===== src/rtl/bp_sched_pkg.sv =====
// Shared types and default parameters for the branch-predictor access scheduler.
package bp_sched_pkg;

  localparam int unsigned DefAddrW     = 4;
  localparam int unsigned DefFifoDepth = 4;
  localparam int unsigned DefMaxDefer  = 8;

  // Arbitration mode for the coming cycle, derived from registered queue/defer state.
  typedef enum logic [1:0] {
    GrantLk  = 2'd0,
    GrantUpd = 2'd1,
    ForceUpd = 2'd2
  } sched_state_e;

endpackage


===== src/rtl/bp_update_fifo.sv =====
// Synchronous FIFO holding pending {addr, taken} predictor updates.
// The caller never pushes when full nor pops when empty.
module bp_update_fifo #(
  parameter int unsigned Width = 5,
  parameter int unsigned Depth = 4
) (
  input  logic                   clk,
  input  logic                   rst,
  input  logic                   push_i,
  input  logic [Width-1:0]       wdata_i,
  input  logic                   pop_i,
  output logic [Width-1:0]       rdata_o,
  output logic [$clog2(Depth):0] count_o
);

  localparam int unsigned PtrW = $clog2(Depth);

  logic [Width-1:0] mem_q [Depth];
  logic [PtrW-1:0]  wptr_q, rptr_q;
  logic [PtrW:0]    count_q, count_d;

  // Occupancy is unchanged on a simultaneous push and pop.
  always_comb begin
    count_d = count_q;
    unique case ({push_i, pop_i})
      2'b10:   count_d = count_q + 1'b1;
      2'b01:   count_d = count_q - 1'b1;
      default: ;
    endcase
  end

  // Pointers and count; Depth is a power of two so pointers wrap naturally.
  always_ff @(posedge clk or posedge rst) begin
    if (rst) begin
      wptr_q  <= '0;
      rptr_q  <= '0;
      count_q <= '0;
    end else begin
      if (push_i) wptr_q <= wptr_q + 1'b1;
      if (pop_i)  rptr_q <= rptr_q + 1'b1;
      count_q <= count_d;
    end
  end

  // Storage needs no reset; only entries below count are ever read.
  always_ff @(posedge clk) begin
    if (push_i) mem_q[wptr_q] <= wdata_i;
  end

  assign rdata_o = mem_q[rptr_q];
  assign count_o = count_q;

endmodule


===== src/rtl/bp_access_scheduler.sv =====
// Arbitrates a single-ported branch predictor between fetch lookups and queued
// resolved-branch updates. Lookups have priority, bounded by a defer counter so
// queued updates cannot starve; a full queue also forces updates.
module bp_access_scheduler
  import bp_sched_pkg::*;
#(
  parameter int unsigned ADDR_W     = DefAddrW,
  parameter int unsigned FIFO_DEPTH = DefFifoDepth,
  parameter int unsigned MAX_DEFER  = DefMaxDefer
) (
  input  logic                        clk,
  input  logic                        rst,
  input  logic                        lk_valid_i,
  input  logic [ADDR_W-1:0]           lk_addr_i,
  output logic                        lk_ready_o,
  output logic                        pred_valid_o,
  output logic                        pred_taken_o,
  input  logic                        upd_valid_i,
  input  logic [ADDR_W-1:0]           upd_addr_i,
  input  logic                        upd_taken_i,
  output logic                        upd_ready_o,
  output logic                        p_cs_o,
  output logic                        p_enable_o,
  output logic [ADDR_W-1:0]           p_addr_o,
  output logic                        p_result_o,
  input  logic                        p_prediction_i,
  output logic [$clog2(FIFO_DEPTH):0] q_count_o
);

  localparam int unsigned CntW   = $clog2(FIFO_DEPTH) + 1;
  localparam int unsigned DeferW = $clog2(MAX_DEFER + 1);
  localparam logic [CntW-1:0]   FullCount = CntW'(FIFO_DEPTH);
  localparam logic [DeferW-1:0] DeferMax  = DeferW'(MAX_DEFER);

  sched_state_e      state_q, state_d;
  logic [DeferW-1:0] defer_q, defer_d;
  logic              pred_valid_q;

  logic [CntW-1:0]   count, count_d;
  logic [ADDR_W:0]   head;
  logic              q_empty, q_full;
  logic              lk_ready, upd_ready;
  logic              gnt_lk, gnt_upd, push;

  bp_update_fifo #(
    .Width (ADDR_W + 1),
    .Depth (FIFO_DEPTH)
  ) u_fifo (
    .clk     (clk),
    .rst     (rst),
    .push_i  (push),
    .wdata_i ({upd_addr_i, upd_taken_i}),
    .pop_i   (gnt_upd),
    .rdata_o (head),
    .count_o (count)
  );

  // Readiness comes only from registered state so lk_valid never feeds lk_ready.
  always_comb begin
    q_empty   = (count == '0);
    q_full    = (count == FullCount);
    upd_ready = !rst && !q_full;
    lk_ready  = 1'b0;
    unique case (state_q)
      GrantLk:  lk_ready = !rst;
      GrantUpd: lk_ready = 1'b0;
      ForceUpd: lk_ready = 1'b0;
      default:  lk_ready = 1'b0;
    endcase
  end

  // One predictor access per cycle: lookup if granted, else drain the queue head.
  always_comb begin
    gnt_lk     = lk_valid_i && lk_ready;
    gnt_upd    = !rst && !gnt_lk && !q_empty;
    push       = upd_valid_i && upd_ready;
    p_enable_o = gnt_lk || gnt_upd;
    p_cs_o     = gnt_upd;
    p_addr_o   = '0;
    p_result_o = 1'b0;
    if (gnt_lk) begin
      p_addr_o = lk_addr_i;
    end else if (gnt_upd) begin
      {p_addr_o, p_result_o} = head;
    end
  end

  // Next queue occupancy, defer counter and arbitration mode.
  always_comb begin
    count_d = count;
    if (push && !gnt_upd) begin
      count_d = count + 1'b1;
    end else if (!push && gnt_upd) begin
      count_d = count - 1'b1;
    end

    defer_d = defer_q;
    if (gnt_upd || q_empty) begin
      defer_d = '0;
    end else if (gnt_lk && (defer_q != DeferMax)) begin
      defer_d = defer_q + 1'b1;
    end

    // A saturated defer counter implies a non-empty queue, since any pop clears it.
    state_d = GrantLk;
    if (count_d == FullCount) begin
      state_d = GrantUpd;
    end else if (defer_d == DeferMax) begin
      state_d = ForceUpd;
    end
  end

  // Arbitration state, defer counter and one-cycle lookup result flag.
  always_ff @(posedge clk or posedge rst) begin
    if (rst) begin
      state_q      <= GrantLk;
      defer_q      <= '0;
      pred_valid_q <= 1'b0;
    end else begin
      state_q      <= state_d;
      defer_q      <= defer_d;
      pred_valid_q <= gnt_lk;
    end
  end

  assign lk_ready_o   = lk_ready;
  assign upd_ready_o  = upd_ready;
  assign pred_valid_o = pred_valid_q;
  assign pred_taken_o = pred_valid_q && p_prediction_i;
  assign q_count_o    = count;

endmodule


===== config.mk =====
export PLATFORM = asap7
export DESIGN_NAME = bp_access_scheduler
export DESIGN_NICKNAME = d
export VERILOG_FILES = /design/src/rtl/bp_sched_pkg.sv /design/src/rtl/bp_update_fifo.sv /design/src/rtl/bp_access_scheduler.sv
export SDC_FILE = /design/constraint.sdc
export NUM_CORES = 1
export LEC_CHECK = 0
export ABC_AREA = 1
export BUFFER_PORTS_ARGS = -buffer_cell BUFx3_ASAP7_75t_R
export CAP_MARGIN = 10
export CORE_MARGIN = 0.5
export CORE_UTILIZATION = 40
export CORNER = TC
export DETAILED_ROUTE_END_ITERATION = 7
export MAX_ROUTING_LAYER = M5
export PLACE_DENSITY_LB_ADDON = 0.25
export SYNTH_ARGS = -nofsm -noshare
export SYNTH_HDL_FRONTEND = slang
export SYNTH_SLANG_ARGS = --single-unit

===== constraint.sdc =====
# times in ps, capacitances in fF
create_clock -name clk -period 741 [get_ports clk]
set_input_delay 111.15 -clock clk [delete_from_list [all_inputs] [get_ports clk]]
set_output_delay 111.15 -clock clk [all_outputs]
set_load 2 [all_outputs]

**Word level (Yosys, flattened, before mapping)**

Memory sizes are Yosys's and may differ from the RTL's.
Index checks and enable logic that the tools add are counted.

- Eq/ne operators: 6
- Multiplexer cells: 14
- Add/sub/neg operators: 5
- Reductions and logical operators: 20

Operator list:

| operator | count |
|---|---|
| $mux 4 | 4 |
| $logic_and 1x1->1 | 9 |
| $eq 3x3->1 const B | 2 |
| $logic_not 1->1 | 6 |
| $mux 3 | 2 |
| $pmux 3 s2 | 1 |
| $mux 1 | 5 |
| $add 2x1->2 const B | 2 |
| $add 4x1->4 const B | 1 |
| $eq 4x4->1 const B | 1 |
| $mux 2 | 2 |
| $ne 4x4->1 const B | 1 |
| $add 3x1->3 const B | 1 |
| $logic_not 3->1 | 1 |
| $sub 3x1->3 const B | 1 |
| $eq 2x1->1 const B | 1 |
| $eq 2x2->1 const B | 1 |
| $logic_not 2->1 | 1 |
| $logic_or 1x1->1 | 2 |
| $reduce_bool 2->1 | 1 |

- Word-level logic and storage cells: 52
- Memories kept: 1
- Flip-flop bits (word level): 14
- Bits in writable memories: 20
- Input bits: 14
- Output and inout port bits: 14

Memories:

| memory | words | bits a word | read ports | clocked after Yosys merged registers in | write ports | line | text |
|---|---|---|---|---|---|---|---|
| u_fifo.mem_q | 4 | 5 | 1 | 0 | 1 | bp_update_fifo.sv:18 | `logic [Width-1:0] mem_q [Depth];` |

**Depth between registers and ports, before layout**

Gate-level depths: netlist of the first run.

- Word-level depth: 11
- Gate-level depth with buffers: 10
- Mapped depth without buffers: 9

**Hierarchy**

A second synthesis of the first run with hierarchy kept.

- Cells, all modules: 202
- Area total of the unflattened synthesis: 27.804 µm²

Modules (own cells, without submodules):

| module | instances | area each (µm²) | cells an instance | sequential area each (µm²) |
|---|---|---|---|---|
| bp_update_fifo | 1 | 19.508 | 140 | 8.486 |
| bp_access_scheduler | 1 | 8.296 | 62 | 2.654 |

**Least setup slack after synthesis of the first run**

No wires, ideal clock.

- Path type: input to output
- Start point: input rst
- End point: output p_addr_o[0]
- Stages: 5
- Setup slack: 379.1 ps
- Arrival time: 250.7 ps
- Path through: BUFx6f -> INVx4 -> OAI21x1 -> NOR2x2 -> AO32x1

- Cells in the longest elaborated chain, start to end: 8

RTL lines:

| element | line | text |
|---|---|---|
| start, declared | bp_access_scheduler.sv:12 | `input logic rst,` |
| $logic_not 1->1 (no line) * | n/a |  |
| $mux 1 | bp_access_scheduler.sv:64 | `unique case (state_q)` |
| $logic_and 1x1->1 | bp_access_scheduler.sv:74 | `gnt_lk = lk_valid_i && lk_ready;` |
| $logic_not 1->1 | bp_access_scheduler.sv:75 | `gnt_upd = !rst && !gnt_lk && !q_empty;` |
| $logic_and 1x1->1 * (2 in series) | bp_access_scheduler.sv:75 |  |
| net p_cs_o | bp_access_scheduler.sv:22 | `output logic p_cs_o,` |
| $mux 4 * | bp_access_scheduler.sv:83 | `end else if (gnt_upd) begin` |
| $mux 4 * | bp_access_scheduler.sv:81 | `if (gnt_lk) begin` |
| end, declared | bp_access_scheduler.sv:24 | `output logic [ADDR_W-1:0] p_addr_o,` |

Mark *: on every way through the listed nets, which the timed path passes. The rest lies on a longest branch.

**Worst setup path after layout of the first run**

- Start point: register u_fifo.rptr_q[0]
- End point: output p_addr_o[2]

- Cells in the longest elaborated chain, start to end: 3

RTL lines:

| element | line | text |
|---|---|---|
| start, declared | bp_update_fifo.sv:19 | `logic [PtrW-1:0] wptr_q, rptr_q;` |
| start signal, assigned | bp_update_fifo.sv:40 | `if (pop_i) rptr_q <= rptr_q + 1'b1;` |
| $mem_v2 4x5 | n/a |  |
| $mux 4 | bp_access_scheduler.sv:83 |  |
| $mux 4 | bp_access_scheduler.sv:81 |  |

No other way between the ends.

==> flow_summary.toml, run 1 <==
[timing]
setup_viol = 0
drv_slew = 0
timing.final.ws_setup_ps = 289
post-route-period-util_pct = 61.0
max_freq_mhz = 2210
rsz0062_at_grt = "false"
min_period_ps = 452
finalHoldViolations = 0
finClkSkew_ps = 5.24
tns_ps = 0
maxSlewHeadroom_pct = 68.8
worst_pin_slew_ps = 99.8

[critical_path]
max_stage_delay_ps = 99
start_kind = "flop"
critPathMostFrequentCell = "AO21x1"
path_cells = "INVx1 -> AO21x1 -> AO21x1 -> NAND2x1 -> AO32x1 -> BUFx3"
slowest_stage = "DFFASRHQNx1"
cp_max_fo = 12
ff2ff_setup_slack_ps = 441
end_kind = "output pin"
crit-reg2reg-capture = "u_fifo.mem_q[2][3]$_DFFE_PP_"
crit_family = "flip-flops"
worstSetupStartpoint = "u_fifo.rptr_q[0]$_DFFE_PP0P_"
reg2reg_from = "u_fifo.count_o[0]$_DFFE_PP0P_"
crit_end = "p_addr_o[2]"
critical_path_class = "flop to output pin"
cp_data_arrival_time_ps = 341
worstPathRequired_ps = 630
path_depth = 6
path_buf_inv = 2
worstRegToRegCells = 6

[clocking]
clockBufferDepth = 2
cts_root_buffer = "BUFx2"
hold_buffers = 0
tritoncts = "built"
cts_num_sinks = 34
cts_resized = 0
htreeDepth = 2
cts_made_buffers = 5
clock_latency_ps = 53
cts.clk_slew.worst_paths_ps = 37
cts_setup_buffers = 0

[floorplanning]
dieWidth_um = 9.26
core-area_um2 = 66.5
die-area_um2 = 85.8
floorplan.rows = 30
initial_core_util_pct = 41.1
io_pins = 28
die_h_um = 9.26

[placed_design]
post_dp_cell_area_um2 = 31.3
io_buffers = 27
dp_cells = 289
place_congestion = 0.548
place_ws_ps = 340
hpwl_um = 340

[layout]
fillerInstances = 361
layoutNonFillerInstCount = 297
drive_above_1_share_pct = 27.4
n_antenna_cell = 0
area_growth_syn_to_layout_pct = 16.7
final_cell_area_um2 = 31.9
num-nets-final = 250

[synth]
synth.top_cell.area_share_pct = 21.4
yosys.area.top_type = "DFFHQNx1"
synthFlopType = "DFFHQNx1"
synthCells = 196
synth_seq_area_share_pct = 40.8
synth-xor-area-share_pct = 4.70
ys_types = 26
ys_warn_count = 1
synth_seq_cells = 34
synth_comb_area_leader = "simple AND/OR/NAND/NOR gates"
synth_compound_area_share_pct = 21.0
synth-simple-area-share_pct = 27.2
avgSynthCellArea_um2 = 0.139
synthArstFlopShare_pct = 41.2
synthAdderAreaFrac_pct = 0
synth_top_cells_by_area = "DFFHQNx1 21%, DFFASRHQNx1 19%, AO21x1 13%"
synth_area_um2 = 27.3

[drt]
route.detailed.drc = 0
wl_per_cell_um = 1.57
drt-pass1-iter-count = 3
viasPerCell = 5.97
drtAntennaViolNets = 0
routed-via-count = 1773
totalWireLength_um = 465
drtIter0Drc = 24

[power]
irDropWorstVdd_mv = 1.81
powerDensity_nw_per_um2 = 9060
leakage_nw = 22.2

[worst_hold_path]
hold_class = "input pin to async pin"

[global_route]
grt-ovfl-total = 0
grt_pass1_wl_um = 794
grt_max_degree = 18
grt_util_all_layers_pct = 9.53
grt_pass1_vias = 1651

[run]
maxCapViolCount = 0

[status]
outcome = "finished, final reports clean"
logic make-up after synthesis:
kind of cell,Yosys count
DFF,34
and+or+nand+nor,71
xor gates and xnor gates,8
buffers and inverters,23
other,1
AOI/OAI and AO/OA,59
synthesized netlist by cell type, types with 2 or more instances:
library cell  number
DFFHQNx1          20
BUFx6f             3
NAND2x2            3
INVx1             13
XOR2x2             8
AND2x2             5
NOR2x2             9
NOR2x1            31
AND3x1             2
AOI21x1            9
BUFx2              4
AO32x1             4
DFFASRHQNx1       14
NAND2x1           15
AO21x1            40
OAI21x1            5
NOR3x1             2
sequential cells by signal, indices dropped and copies added (netlist names):
name            count
u_fifo.rptr_q       2
pred_valid_o        1
defer_q             4
state_q             2
u_fifo.wptr_q       2
u_fifo.count_o      3
u_fifo.mem_q       20
report_power, final:
group	internal, mW	switching [mW]
Sequential	0.0914	0.0268
Clock	0.00888	0.0204
Combinational	0.0725	0.0687
Total	0.173	0.116
placed cells by master, fill, tap and decap left out, drive strengths merged:
master      n
NOR3        3
AND2        6
NAND2      18
AOI21       9
DFFHQN     20
NAND3       1
AND3        2
AO221       1
XOR2        8
DFFASRHQN  14
OR5         1
AO32        4
TIEHI      14
AO21       40
OAI21       5
BUF        32
INV        19
NOR2       40
area by class of cell:
cell class,instances,area [µm²],area share [%]
tie cells,14,0.612,1.92
inverters,16,0.948,2.97
flip-flops and latches,34,11.1,34.9
clock inverters,3,0.248,0.778
multi-input cells,138,14.4,45.3
clock buffers,5,0.365,1.14
well taps,60,1.75,5.49
repair buffers,27,2.36,7.41
per-stage QoR:
stage | hold WS (ps) | power [mW] | util (%)
6_report | 66.9 | 0.289 | 47.9
4_1_cts | 65.3 | 0.290 | 47.9
5_1_grt | 63.9 | 0.301 | 47.9
3_5_place_dp | 70.9 | 0.261 | 47.0
2_1_floorplan | 69.0 | 0.242 | -
3_3_place_gp | 70.9 | 0.261 | 47.0
per-layer routing:
metal | GRT usage, % | share of wire [%] | wire length, µm | vias up
M1 | - | - | - | 706
M2 | 18.2 | 42 | 197 | 970
M3 | 13.0 | 47 | 218 | 75
M4 | 2.37 | 7.3 | 34 | 22
M5 | 2.61 | 3.2 | 15 | 0
M6 | - | 0 | 0 | 0
M7 | - | 0 | 0 | -
worst min path at each step:
stage / cells after the start / to / start
floorplan: 2 / u_fifo.mem_q[0][0]$_DFFE_PP_ / u_fifo.mem_q[0][0]$_DFFE_PP_
global placement: 2 / u_fifo.mem_q[0][4]$_DFFE_PP_ / u_fifo.mem_q[0][4]$_DFFE_PP_
detailed placement: 2 / u_fifo.mem_q[3][0]$_DFFE_PP_ / u_fifo.mem_q[3][0]$_DFFE_PP_
CTS: 2 / u_fifo.rptr_q[0]$_DFFE_PP0P_ / rst
global route: 2 / u_fifo.rptr_q[0]$_DFFE_PP0P_ / rst
finish: 2 / u_fifo.count_o[0]$_DFFE_PP0P_ / rst
worst register-to-register path, stage delays in order (launching register included):
cell and delay (ps):
DFFASRHQNx1 97, NAND2x2 34, OAI21x1 18, NOR2x2 30, AND3x1 71, NOR2x1 22
AO21x1 25
(Power assumes the default switching activity.)
==> run 2, diff against run 1 <==
--- a/config.mk
+++ b/config.mk
@@ -5,7 +5,7 @@
 export SDC_FILE = /design/constraint.sdc
 export NUM_CORES = 1
 export LEC_CHECK = 0
-export ABC_AREA = 1
+export ABC_AREA = 0
 export BUFFER_PORTS_ARGS = -buffer_cell BUFx3_ASAP7_75t_R
 export CAP_MARGIN = 10
 export CORE_MARGIN = 0.5
==> constraint.sdc (replaced) <==
# times in ps, capacitances in fF
create_clock -name clk -period 410 [get_ports clk]
set_input_delay 61.5 -clock clk [delete_from_list [all_inputs] [get_ports clk]]
set_output_delay 61.5 -clock clk [all_outputs]
set_load 2 [all_outputs]
==> run 2 against run 1 <==
Effect of this change: total power is 70% higher; die area shrank 5.2%; clock power is 82% higher; via count decreased by 4.7%; sequential share of layout area increased by 2.0 points; clock skew shrank 0.49 ps; core utilization grew 0.55 points; non-clock buffer count grew 1; sequential power grew 88%.
==> flow_summary.toml, run 2 <==
[power]
switchingPower_uw = 178
power_frac_clock_pct = 10.8
sequentialPowerShare_pct = 45.3
p_int_uw = 313
irDropWorstVdd_mv = 3.19
p_comb_share_pct = 43.8
switching_share_pct = 36.2
leakage_nw = 22.4
powerDensity_nw_per_um2 = 16300

[layout]
num-nets-final = 240
largest_reg_flops = 20
drive_above_1_share_pct = 34.4
fillerInstances = 348
multi_input_area_um2 = 12.5
n_antenna_cell = 0
final_common_cell = "BUFx3"
register_area_um2 = 11.1
top_register = "u_fifo.mem_q"
area_growth_syn_to_layout_pct = 17.2
final_cell_mix = "28 x BUFx3, 21 x AO21x1, 20 x INVx1, 20 x DFFHQNx1"

[floorplanning]
floorplan.rows = 29
initial_core_util_pct = 41.4
die_h_um = 9.02
dieWidth_um = 9.02
core-area_um2 = 62.2
die-area_um2 = 81.3
io_pins = 28

[global_route]
grt_max_degree = 20
grt-ovfl-total = 0
grt_pass1_wl_um = 706
grt_pass1_vias = 1505
grt_util_all_layers_pct = 9.37

[placed_design]
place_ws_ps = 99.2
place_congestion = 0.533
hpwl_um = 305
io_buffers = 27

[timing]
worst_pin_slew_ps = 162
holdWs_ps = 14.7
finClkSkew_ps = 4.74
timing.final.ws_setup_ps = 34.8
setup_viol = 0
maxSlewHeadroom_pct = 49.4
tns_ps = 0
finalHoldViolations = 0
rsz0062_at_grt = "false"
post-route-period-util_pct = 91.5
max_freq_mhz = 2670
drv_slew = 0
min_period_ps = 375

[critical_path]
cp_data_arrival_time_ps = 314
slowest_stage = "DFFASRHQNx1"
critPathMostFrequentCell = "BUFx3"
path_cells = "BUFx3 -> NAND2x1 -> OA211x2 -> OA21x2 -> BUFx3"
start_kind = "flop"
max_stage_delay_ps = 129
worstPathRequired_ps = 349
critical_path_class = "flop to output pin"
end_kind = "output pin"
cp_max_fo = 19

[drt]
viasPerCell = 5.93
totalWireLength_um = 422
wl_per_cell_um = 1.48
drtAntennaViolNets = 0
drtIter0Drc = 12
routed-via-count = 1689
drt-pass1-iter-count = 4
route.detailed.drc = 0

[synth]
synth_top_cells_by_area = "DFFHQNx1 23%, DFFASRHQNx1 21%, AO21x1 7.1%"
synthTopCellsByCount = "21 x AO21x1, 20 x DFFHQNx1, 20 x INVx1, 15 x NAND2x1, 15 x NOR2x1"
synth_seq_cells = 34
avgSynthCellArea_um2 = 0.137
ys_warn_count = 1
synth.top_cell.area_share_pct = 22.7
yosys.area.top_type = "DFFHQNx1"
synthFlopType = "DFFHQNx1"
synth.most_common_cell = "AO21x1"
synth_seq_area_share_pct = 43.3
synthCells = 187
ys_types = 33
synth_area_um2 = 25.7
synthArstFlopShare_pct = 41.2

[status]
outcome = "finished, final reports clean"

[clocking]
cts.clk_slew.worst_paths_ps = 32
cts_num_sinks = 34
cts_made_buffers = 5
htreeDepth = 2
cts_root_buffer = "BUFx2"
tritoncts = "built"
clock_latency_ps = 51
cts_resized = 0
clockBufferDepth = 2
hold_buffers = 0
cts_setup_buffers = 0

[run]
maxCapViolCount = 0

[worst_hold_path]
hold_class = "input pin to async pin"
==> run 2: critical path: cells and delay by family, from the launching register on <==
kind,cells,cell delay [ps]
and+or+nand+nor,1,9
AOI/OAI and AO/OA,2,58
buffers and inverters,2,63
DFF,1,129
==> run 2: per-layer routing <==
layer	track usage (%)	wire length, µm	vias to the layer above
M7	-	0	-
M6	-	0	0
M5	2.56	15	0
M4	2.77	31	21
M3	13.4	200	70
M2	16.7	174	912
M1	-	-	686
==> run 2: logic make-up (layout without fill, tap and decap cells) <==
group | count (synthesis) | count (layout) | synth area share (%)
other | 1 | 14 | 0.170
and+or+nand+nor | 60 | 60 | 22.4
DFF | 34 | 34 | 43.3
buffers and inverters | 32 | 59 | 7.77
xor gates and xnor gates | 8 | 8 | 5.16
AOI/OAI and AO/OA | 52 | 52 | 21.2
==> run 2: final timing paths <==
path                                          startpoint                       endpoint  slack [ps]  cells after the start
max                         u_fifo.rptr_q[1]$_DFFE_PP0P_                     p_result_o          35                      5
max in group asynchronous                            rst  u_fifo.count_o[0]$_DFFE_PP0P_         373                      2
min in group clk                           upd_addr_i[3]   u_fifo.mem_q[0][4]$_DFFE_PP_          28                      2
max reg2reg                u_fifo.count_o[0]$_DFFE_PP0P_   u_fifo.mem_q[0][3]$_DFFE_PP_         111                      5
min                                                  rst           state_q[1]$_DFF_PP0_          15                      2
min reg2reg                 u_fifo.mem_q[2][3]$_DFFE_PP_   u_fifo.mem_q[2][3]$_DFFE_PP_          66                      2
==> run 2: area by class of cell <==
| cell class | count | share of cell area, % |
|---|---|---|
| clock buffer | 8 | 2.08 |
| sequential | 34 | 37.0 |
| tap | 58 | 5.61 |
| tie | 14 | 2.03 |
| timing repair buffer | 28 | 8.13 |
| multi-input combinational | 120 | 41.6 |
| inverter | 23 | 3.63 |
==> run 2: power groups by stage <==
| stage | registers [mW] | logic (mW) | clock network, mW |
|---|---|---|---|
| 2_1_floorplan | 0.203 | 0.209 | 0 |
| 3_3_place_gp | 0.227 | 0.214 | 0 |
| 3_5_place_dp | 0.227 | 0.215 | 0 |
| 4_1_cts | 0.222 | 0.216 | 0.0545 |
| 5_1_grt | 0.227 | 0.227 | 0.0580 |
| 6_report | 0.222 | 0.215 | 0.0532 |
==> run 2: per-stage QoR <==
| stage | power, mW | std cells | util [%] | cell area, µm² |
|---|---|---|---|---|
| finish | 0.490 | 285 | 48.5 | 30.1 |
| global route | 0.511 | 285 | 48.5 | 30.1 |
| CTS | 0.493 | 285 | 48.5 | 30.1 |
| detailed placement | 0.442 | 277 | 47.5 | 29.5 |
| global placement | 0.441 | 277 | 47.5 | 29.5 |
| floorplan | 0.412 | 200 | - | 26.3 |
